File: src/rtl/twos_to_signmag_pkg.sv
// Shared ALU decode types: FSM state encoding and default operand width.
package alu_pkg;

  localparam int ALU_WIDTH = 32;

  typedef enum logic [1:0] {
    IDLE  = 2'd0,
    SHIFT = 2'd1,
    DONE  = 2'd2
  } state_t;

endpackage

File: src/rtl/twos_to_signmag_if.sv
// Valid/ready word channel into the sign-magnitude decoder and its result channel back out.
interface twos_to_signmag_if
  import alu_pkg::*;
#(
  parameter int WIDTH = ALU_WIDTH
);

  logic             in_valid;
  logic             in_ready;
  logic [WIDTH-1:0] in_data;
  logic             out_valid;
  logic             out_ready;
  logic             out_sign;
  logic [WIDTH-1:0] out_mag;
  logic             out_ovf;

  modport master (
    output in_valid, in_data, out_ready,
    input  in_ready, out_valid, out_sign, out_mag, out_ovf
  );

  modport slave (
    input  in_valid, in_data, out_ready,
    output in_ready, out_valid, out_sign, out_mag, out_ovf
  );

endinterface

File: src/rtl/twos_to_signmag_neg_bit_cell.sv
// One-bit serial negation cell: copy bits up to and including the first 1, invert after it.
// Combinational, no latency, no flow control.
module neg_bit_cell (
  input  logic b,
  input  logic seen_in,
  output logic o,
  output logic seen_out
);

  assign o        = seen_in ? ~b : b;
  assign seen_out = seen_in | b;

endmodule

File: src/rtl/twos_to_signmag.sv
// Two's-complement to sign-magnitude decoder; non-negative words take 1 cycle, negative WIDTH cycles.
// Accepts only in IDLE; result is held in DONE until out_ready, so input stalls behind a stalled output.
module twos_to_signmag
  import alu_pkg::*;
#(
  parameter int WIDTH = ALU_WIDTH
) (
  input  logic                clk,
  input  logic                rst,
  twos_to_signmag_if.slave    bus,
  output logic                busy
);

  localparam int CNT_W = $clog2(WIDTH);
  localparam logic [CNT_W-1:0] CNT_LAST = CNT_W'(WIDTH - 1);
  localparam logic [WIDTH-1:0] MAG_MIN  = {1'b1, {(WIDTH-1){1'b0}}};

  state_t           state;
  logic [WIDTH-1:0] sr;
  logic [CNT_W-1:0] cnt;
  logic             seen_one;
  logic             valid_q;
  logic             sign_q;
  logic [WIDTH-1:0] mag_q;
  logic             ovf_q;

  logic             cell_o;
  logic             cell_seen;
  logic [WIDTH-1:0] mag_next;

  neg_bit_cell u_cell (
    .b        (sr[0]),
    .seen_in  (seen_one),
    .o        (cell_o),
    .seen_out (cell_seen)
  );

  // Serial result enters at the MSB so after WIDTH shifts bit 0 sits at mag[0].
  assign mag_next = {cell_o, mag_q[WIDTH-1:1]};

  assign bus.in_ready  = (state == IDLE) && !rst;
  assign bus.out_valid = valid_q;
  assign bus.out_sign  = sign_q;
  assign bus.out_mag   = mag_q;
  assign bus.out_ovf   = ovf_q;
  assign busy          = (state != IDLE);

  always_ff @(posedge clk) begin
    if (rst) begin
      state    <= IDLE;
      sr       <= '0;
      cnt      <= '0;
      seen_one <= 1'b0;
      valid_q  <= 1'b0;
      sign_q   <= 1'b0;
      mag_q    <= '0;
      ovf_q    <= 1'b0;
    end else begin
      case (state)
        IDLE: begin
          if (bus.in_valid) begin
            sr       <= bus.in_data;
            sign_q   <= bus.in_data[WIDTH-1];
            seen_one <= 1'b0;
            cnt      <= '0;
            ovf_q    <= 1'b0;
            if (!bus.in_data[WIDTH-1]) begin
              mag_q   <= bus.in_data;
              valid_q <= 1'b1;
              state   <= DONE;
            end else begin
              mag_q <= '0;
              state <= SHIFT;
            end
          end
        end
        SHIFT: begin
          sr       <= sr >> 1;
          mag_q    <= mag_next;
          seen_one <= cell_seen;
          if (cnt == CNT_LAST) begin
            ovf_q   <= sign_q && (mag_next == MAG_MIN);
            valid_q <= 1'b1;
            state   <= DONE;
          end else begin
            cnt <= cnt + 1'b1;
          end
        end
        DONE: begin
          if (bus.out_ready) begin
            valid_q <= 1'b0;
            state   <= IDLE;
          end
        end
        default: state <= IDLE;
      endcase
    end
  end

endmodule

File: src/flat_wrapper.sv
// flat-port wrapper written by rule: the top's interface ports become plain ports
module twos_to_signmag_flat import alu_pkg::*;
#(
  parameter int WIDTH = ALU_WIDTH
)
  (clk, rst, busy, bus_in_valid, bus_in_data, bus_out_ready, bus_in_ready, bus_out_valid, bus_out_sign, bus_out_mag, bus_out_ovf);
  twos_to_signmag_if #(.WIDTH(WIDTH)) bus_i ();
  input  logic clk;
  input  logic rst;
  output logic busy;
  input wire logic [$bits(bus_i.in_valid)-1:0] bus_in_valid;
  input wire logic [$bits(bus_i.in_data)-1:0] bus_in_data;
  input wire logic [$bits(bus_i.out_ready)-1:0] bus_out_ready;
  output wire logic [$bits(bus_i.in_ready)-1:0] bus_in_ready;
  output wire logic [$bits(bus_i.out_valid)-1:0] bus_out_valid;
  output wire logic [$bits(bus_i.out_sign)-1:0] bus_out_sign;
  output wire logic [$bits(bus_i.out_mag)-1:0] bus_out_mag;
  output wire logic [$bits(bus_i.out_ovf)-1:0] bus_out_ovf;
  assign bus_i.in_valid = bus_in_valid;
  assign bus_i.in_data = bus_in_data;
  assign bus_i.out_ready = bus_out_ready;
  assign bus_in_ready = bus_i.in_ready;
  assign bus_out_valid = bus_i.out_valid;
  assign bus_out_sign = bus_i.out_sign;
  assign bus_out_mag = bus_i.out_mag;
  assign bus_out_ovf = bus_i.out_ovf;
  twos_to_signmag #(.WIDTH(WIDTH)) u_core (.clk(clk), .rst(rst), .bus(bus_i), .busy(busy));
endmodule
File: config.mk
export PLATFORM = ihp-sg13g2
export DESIGN_NAME = twos_to_signmag_flat
export DESIGN_NICKNAME = d
export VERILOG_FILES = /design/src/rtl/twos_to_signmag_pkg.sv /design/src/rtl/twos_to_signmag_if.sv /design/src/rtl/twos_to_signmag_neg_bit_cell.sv /design/src/rtl/twos_to_signmag.sv /design/src/flat_wrapper.sv
export SDC_FILE = /design/constraint.sdc
export NUM_CORES = 1
export LEC_CHECK = 0
export BUFFER_PORTS_ARGS = -buffer_cell sg13g2_buf_1
export CAP_MARGIN = 20
export CORE_UTILIZATION = 51
export CTS_CLUSTER_DIAMETER = 120
export CTS_CLUSTER_SIZE = 7
export DETAILED_ROUTE_END_ITERATION = 10
export PLACE_DENSITY = 0.78
export SLEW_MARGIN = 40
export SYNTH_ARGS = -nofsm -noshare
export SYNTH_HDL_FRONTEND = slang
export SYNTH_SLANG_ARGS = --single-unit
File: constraint.sdc
create_clock -name clk -period 1 [get_ports clk]
set_clock_uncertainty 0.1 [all_clocks]
set_input_delay 0.2 -clock clk [delete_from_list [all_inputs] [get_ports clk]]
set_output_delay 0.2 -clock clk [all_outputs]
set_load 0.01 [all_outputs]
==> flow_metrics.py, run 1 <==
metrics = {
    "run_status": {
        "status": "finished with violations",
        "violations": "fanout limit, setup timing",
    },
    "detailed_routing": {
        "wire_per_inst_um": 29.9,
        "vias": 4649,
        "final_antenna_net_count": 0,
        "drt-total-wl_um": 22300,
        "drc_errors": 0,
        "firstDrtPassIters": 5,
        "viasPerCell": 6.25,
        "drt_iter0_drc": 467,
    },
    "synthesis": {
        "ys_ff_latch": 75,
        "synth_area_leaders": "dfrbpq_1 51%, nor2_1 13%, mux2_1 7.8%",
        "synthesis.area_um2": 7190,
        "yosys.area.top_type": "dfrbpq_1",
        "synth_cell_types": 31,
        "yosysWarnings": 1,
        "synthCells": 431,
        "synth_seq_area_share": 0.511,
        "yosysTopAreaCellShare": 0.511,
        "avgSynthCellArea_um2": 16.7,
    },
    "placed_design": {
        "place.gp.congestion": 0.506,
        "port_buffers": 72,
        "dpl.cell_count": 650,
        "post-place-ws_ps": -147,
        "dpl.hpwl_um": 12100,
    },
    "timing": {
        "setup_tns_ps": -9840,
        "setup_violations": 79,
        "whs_ps": 143,
        "final.period_utilization": 1.26,
        "drv_fanout": 1,
        "hold_violations": 0,
        "tightestPinTransition_ps": 209,
        "max_freq_mhz": 793,
        "slew_viol_final": 0,
        "max-slew-margin-rel": 0.917,
        "rsz0062_at_grt": "yes",
        "min_period_ps": 1260,
        "fin_ws_ps": -262,
    },
    "worst_setup_path": {
        "cp.arrival_ps": 1330,
        "cp-start-kind": "register",
        "crit_required_ps": 1070,
        "critical_path_class": "register to register",
        "r2r_cells": 7,
        "crit_path_max_fanout": 8,
        "critPathCaptureType": "register",
    },
    "power": {
        "seqPwrFrac": 0.531,
        "clockPowerShare": 0.241,
        "leakage_nw": 279,
        "combPwrFrac": 0.227,
        "ir_drop_mv": 15.3,
        "swShare": 0.223,
        "power.switching_mw": 1.94,
        "power_density_nw_per_um2": 761,
        "p_total_mw": 8.66,
        "internal_power_mw": 6.73,
    },
    "cts": {
        "clk_pin_slew_ps": 40,
        "cts_buffers": 17,
        "cts_buffer_depth": 2,
        "cts_root_buffer": "buf_4",
        "cts_tree": "built",
        "insertion_delay_ps": 340,
        "cts.sinks": 75,
        "h-tree-depth": 4,
    },
    "floorplan": {
        "boundaryPins": 73,
        "core-area_um2": 13800,
        "taps": 0,
        "die_h_um": 154,
        "die_area_um2": 23600,
        "initial_utilization": 0.519,
        "fp.dieW_um": 154,
        "rows": 31,
    },
    "grt": {
        "grt_usage": 0.105,
        "grt_pass1_vias": 4232,
        "grt_pass1_wl_um": 28300,
        "antenna_found_initial": 0,
        "grt_max_degree": 17,
        "grt-ovfl-total": 0,
    },
    "cells_and_area": {
        "fin_cells": 744,
        "drive_gt1_frac": 0.276,
        "syn_to_final_growth_pct": 58.3,
        "diodes": 0,
        "final_net_count": 777,
    },
    "job": {
        "max-cap-violations": 0,
    },
    "hold_path": {
        "holdPathStages": 4,
        "hp-class": "input port to register",
    },
}
## final cells by class
type | instances | area, um2
clock buffers | 17 | 392
clock inverters | 5 | 27.2
fillers | 444 | 2460
inverters | 3 | 21.8
multi-input cells | 318 | 3420
flip-flops and latches | 75 | 3720
tie cells | 75 | 544
repair buffers | 251 | 3260
## placed cells by master, fill, tap and decap left out, drive strengths merged
| cell | count |
|---|---|
| a21o | 2 |
| a21oi | 42 |
| a22oi | 1 |
| and2 | 3 |
| and4 | 1 |
| buf | 236 |
| dfrbpq | 75 |
| dlygate4sd3 | 32 |
| inv | 8 |
| mux2 | 31 |
| nand2 | 8 |
| nand2b | 7 |
| nand3 | 6 |
| nand4 | 2 |
| nor2 | 133 |
| nor2b | 2 |
| nor3 | 33 |
| nor4 | 38 |
| o21ai | 3 |
| or2 | 1 |
| or4 | 2 |
| tiehi | 75 |
| xnor2 | 2 |
| xor2 | 1 |
## flip-flops by register name (all words and copies together) (netlist names)
| signal | flops |
|---|---|
| u_core.seen_one | 1 |
| u_core.cnt | 5 |
| u_core.bus.out_mag | 32 |
| u_core.state | 2 |
| u_core.bus.out_valid | 1 |
| u_core.bus.out_sign | 1 |
| u_core.bus.out_ovf | 1 |
| u_core.sr | 32 |
## worst max-delay path: stages (launching register included)
cell and delay [ps]:
dfrbpq_2 200, buf_2 110, nor2_2 50, nor2_2 130, buf_8 130, buf_2 100
nor2_1 50, nor4_1 220
## through the flow
step,cell area [um2],util
after global routing,11400,0.822
after global placement,9100,0.657
final,11400,0.822
after detailed placement,9100,0.657
after CTS,10500,0.758
after floorplan,7720,-
## final timing paths
| path | startpoint | endpoint | slack [ps] |
|---|---|---|---|
| max | u_core.state[0]$_SDFFE_PP0P_ | u_core.bus.out_mag[18]$_SDFFE_PP0P_ | -260 |
| min reg2reg | u_core.sr[31]$_SDFFE_PP0P_ | u_core.sr[31]$_SDFFE_PP0P_ | 210 |
| max reg2reg | u_core.state[0]$_SDFFE_PP0P_ | u_core.bus.out_mag[18]$_SDFFE_PP0P_ | -260 |
| min | bus_in_data[31] | u_core.bus.out_sign$_SDFFE_PP0P_ | 140 |
## kinds of logic (layout without fill, tap and decap cells)
logic type / count (synthesis) / after routing / share of synthesized area
xor+xnor: 3 / 3 / 0.00606
compound gates: 48 / 48 / 0.0641
other cells: 1 / 75 / 0.00101
buf+inv: 37 / 276 / 0.0603
mux: 31 / 31 / 0.0783
simple gates: 236 / 236 / 0.279
flops: 75 / 75 / 0.511
## timing repair
action	CTS	global route
pin swaps	2	2
setup buffers	24	23
setup endpoints to repair	97	109
hold endpoints to repair	31	1
cloned	0	0
hold buffers	31	1
gates resized for setup	74	105
## power by group through the flow
| stage | clock [mW] | combinational [mW] | sequential, mW |
|---|---|---|---|
| final | 2.09 | 1.97 | 4.60 |
| after floorplan | 0 | 0.682 | 4.61 |
| after global routing | 2.21 | 2.09 | 4.62 |
| after CTS | 2.05 | 1.56 | 4.56 |
| after global placement | 0 | 1.26 | 4.57 |
| after detailed placement | 0 | 1.30 | 4.58 |
## layer usage
metal	wire, um	share of wire	GRT usage
Metal5	12	0.00054	0
Metal4	2350	0.11	0.00678
Metal3	8360	0.38	0.145
Metal2	11500	0.52	0.286
## cells in the mapped netlist
library cell  instances
nor2_1              130
dfrbpq_1             75
a21oi_1              39
nor4_1               37
nor3_1               33
mux2_1               31
buf_2                15
buf_1                 8
nand2_1               8
buf_8                 7
nand2b_1              6
nand3_1               6
buf_4                 4
a21oi_2               3
and2_1                3
inv_1                 3
nor2_2                3
o21ai_1               3
a21o_1                2
nand4_1               2
or4_1                 2
xnor2_1               2
a22oi_1               1
and4_1                1
nand2b_2              1
nor2b_1               1
nor2b_2               1
nor4_2                1
or2_1                 1
tiehi                 1
xor2_1                1
Power figures use the tool's default switching activity.
==> inputs of run 2 (changes only) <==
--- a/config.mk
+++ b/config.mk
@@ -5,6 +5,7 @@
 export SDC_FILE = /design/constraint.sdc
 export NUM_CORES = 1
 export LEC_CHECK = 0
+export ABC_AREA = 1
 export BUFFER_PORTS_ARGS = -buffer_cell sg13g2_buf_1
 export CAP_MARGIN = 20
 export CORE_UTILIZATION = 51
==> run 2 against run 1 <==
The run still ends with fanout limit, setup timing unresolved; final cell count fell by 3.5%; clock power barely moved; worst setup slack improved by 42 ps; die area barely moved; routed wire length fell by 5.2%; combinational power rose by 2%; synthesized cell count rose by 8.4%; sequential share of layout area fell by 0.77 points; sequential power barely moved; first-iteration DRC count fell by 3.0%; flip-flop and latch count did not move; total power rose by 0.66%; critical path type unchanged.
==> flow_metrics.py, run 2 <==
metrics = {
    "synthesis": {
        "synth_ff_type": "dfrbpq_1",
        "yosysWarnings": 1,
        "synth_seq_area_share": 0.512,
        "synthesis.area_um2": 7180,
        "yosysTopAreaCellShare": 0.512,
        "synth_cell_types": 24,
        "ys_ff_latch": 75,
        "synth_most_common_cell": "a21oi_1",
        "yosys.area.top_type": "dfrbpq_1",
        "synthCells": 467,
        "synth_area_leaders": "dfrbpq_1 51%, a21oi_1 14%, o21ai_1 8.3%",
        "synth_commonest_cells": "113 x a21oi_1, 75 x dfrbpq_1, 66 x o21ai_1",
        "avgSynthCellArea_um2": 15.4,
    },
    "detailed_routing": {
        "final_antenna_net_count": 0,
        "firstDrtPassIters": 5,
        "drc_errors": 0,
        "wire_per_inst_um": 29.4,
        "drt-total-wl_um": 21100,
        "drt_iter0_drc": 453,
        "wl_metal2_um": 11400,
        "route.metal3.wl_um": 7730,
        "wl_metal4_um": 1930,
        "vias": 4602,
        "viasPerCell": 6.41,
    },
    "grt": {
        "top_usage_layer": "Metal2",
        "grt_use_metal2": 0.282,
        "grt_max_degree": 17,
        "grt_pass1_wl_um": 27300,
        "grt-ovfl-total": 0,
        "antenna_found_initial": 0,
        "use_metal4": 0.000972,
        "grt_pass1_vias": 4114,
        "grt_usage": 0.101,
        "gr-usage-metal3": 0.140,
    },
    "cells_and_area": {
        "drive_gt1_frac": 0.384,
        "syn_to_final_growth_pct": 62.7,
        "final_net_count": 751,
        "final_area_um2": 11700,
        "n_fill_cell": 398,
        "final_cell_mix": "80 x buf_1, 75 x tiehi, 68 x a21oi_2, 66 x o21ai_1, 49 x buf_8",
        "diodes": 0,
        "final_common_cell": "buf_1",
    },
    "floorplan": {
        "core-area_um2": 13800,
        "rows": 31,
        "boundaryPins": 73,
        "initial_utilization": 0.519,
        "die_h_um": 154,
        "fp.dieW_um": 154,
        "taps": 0,
        "die_area_um2": 23600,
    },
    "timing": {
        "rsz0062_at_grt": "yes",
        "max-slew-margin-rel": 0.902,
        "setup_violations": 77,
        "final.period_utilization": 1.22,
        "hold_violations": 0,
        "setup_tns_ps": -7870,
        "max_freq_mhz": 820,
        "fin_ws_ps": -219,
        "min_period_ps": 1220,
        "drv_fanout": 1,
        "tightestPinTransition_ps": 246,
        "slew_viol_final": 0,
    },
    "worst_setup_path": {
        "critPathCaptureType": "register",
        "cp_top_family": "buffers and inverters",
        "slowest_stage": "dfrbpq_2",
        "cp.arrival_ps": 1330,
        "crit_path_max_fanout": 8,
        "crit_required_ps": 1110,
        "critPathMaxStageDelay_ps": 210,
        "cp-start-kind": "register",
        "path_buf_inv": 6,
        "critical_path_class": "register to register",
        "cp_cell_sequence": "inv_4 -> buf_1 -> nand2_2 -> buf_8 -> inv_16 -> buf_16 -> nand2_2 -> buf_1 -> nand3_1 -> a21oi_1",
        "ff2ff_setup_slack_ps": -220,
    },
    "power": {
        "power_density_nw_per_um2": 746,
        "ir_drop_mv": 8.89,
        "leakage_nw": 284,
    },
    "cts": {
        "insertion_delay_ps": 340,
        "clk_pin_slew_ps": 30,
        "cts_buffer_depth": 2,
        "cts_tree": "built",
        "cts_root_buffer": "buf_4",
        "cts.sinks": 75,
        "h-tree-depth": 4,
        "cts_buffers": 17,
    },
    "placed_design": {
        "place_area_um2": 8950,
        "post-place-ws_ps": -198,
        "dpl.hpwl_um": 11900,
        "place.gp.congestion": 0.500,
        "port_buffers": 72,
    },
    "job": {
        "max-cap-violations": 0,
    },
    "run_status": {
        "violations": "fanout limit, setup timing",
        "status": "finished with violations",
    },
    "hold_path": {
        "hp-class": "input port to register",
    },
}
## run 2: cell count changes after synthesis, sizes merged, moves of 9 or more
cell,change
nor2b,+9
nor2,-78
nor3,-32
inv,+24
nand3,+18
a21oi,+72
mux2,-31
nand2,+29
o21ai,+63
nor4,-38
a22oi,+12
## run 2: timing repair
item,4_1_cts,5_1_grt
hold buffers,12,0
pin swaps,25,51
endpoints found under the hold margin,19,0
resized for setup,136,159
setup buffers,27,16
setup endpoints to repair,84,106
## run 2: where the power goes
part / total [mW] / internal, mW / switching, mW
Combinational: 2.01 / 1.08 / 0.925
Sequential: 4.63 / 4.45 / 0.179
Clock: 2.08 / 1.22 / 0.861
Total: 8.72 / 6.76 / 1.96
## run 2: kinds of logic after synthesis
logic type,synth area share
other cells,0.00101
compound gates,0.248
flops,0.512
buf+inv,0.0872
simple gates,0.152
## run 2: metal layers
layer	vias up	part of all wire
Metal2	2186	0.54
Metal4	2	0.091
Metal3	312	0.37
Metal5	-	0.00024
Metal1	2102	-
## run 2: through the flow
| stage | total power, mW | util | hold slack, ps | std cells |
|---|---|---|---|---|
| final | 8.72 | 0.844 | 14.0 | 718 |
| after global routing | 8.98 | 0.844 | -6.48 | 718 |
| after CTS | 8.09 | 0.754 | 4.74 | 706 |
| after detailed placement | 5.76 | 0.647 | 195 | 668 |
| after global placement | 5.71 | 0.645 | 192 | 664 |
| after floorplan | 5.22 | - | 179 | 541 |
## run 2: final timing paths
| path | startpoint | end | cells past startpoint |
|---|---|---|---|
| min | bus_in_data[27] | u_core.bus.out_mag[27]$_SDFFE_PP0P_ | 5 |
| min reg2reg | u_core.sr[28]$_SDFFE_PP0P_ | u_core.sr[28]$_SDFFE_PP0P_ | 2 |
| max reg2reg | u_core.state[1]$_SDFFE_PP0P_ | u_core.cnt[1]$_SDFFE_PP0P_ | 10 |
| max | u_core.state[1]$_SDFFE_PP0P_ | u_core.cnt[1]$_SDFFE_PP0P_ | 10 |
## run 2: worst reg2reg max path, stage delays in order (launching register included)
cell and delay, ps:
dfrbpq_2 210, inv_4 40, buf_1 70, nand2_2 60, buf_8 110, inv_16 40, buf_16 70, nand2_2 80
buf_1 110, nand3_1 100, a21oi_1 100
## run 2: cell type report
| class | count | area (um2) | area share |
|---|---|---|---|
| inverter | 27 | 220 | 0.0188 |
| clock buffer | 17 | 392 | 0.0335 |
| timing repair buffer | 191 | 3360 | 0.287 |
| multi-input combinational | 328 | 3420 | 0.293 |
| tie | 75 | 544 | 0.0466 |
| sequential | 75 | 3730 | 0.319 |
| clock inverter | 5 | 27.2 | 0.00233 |
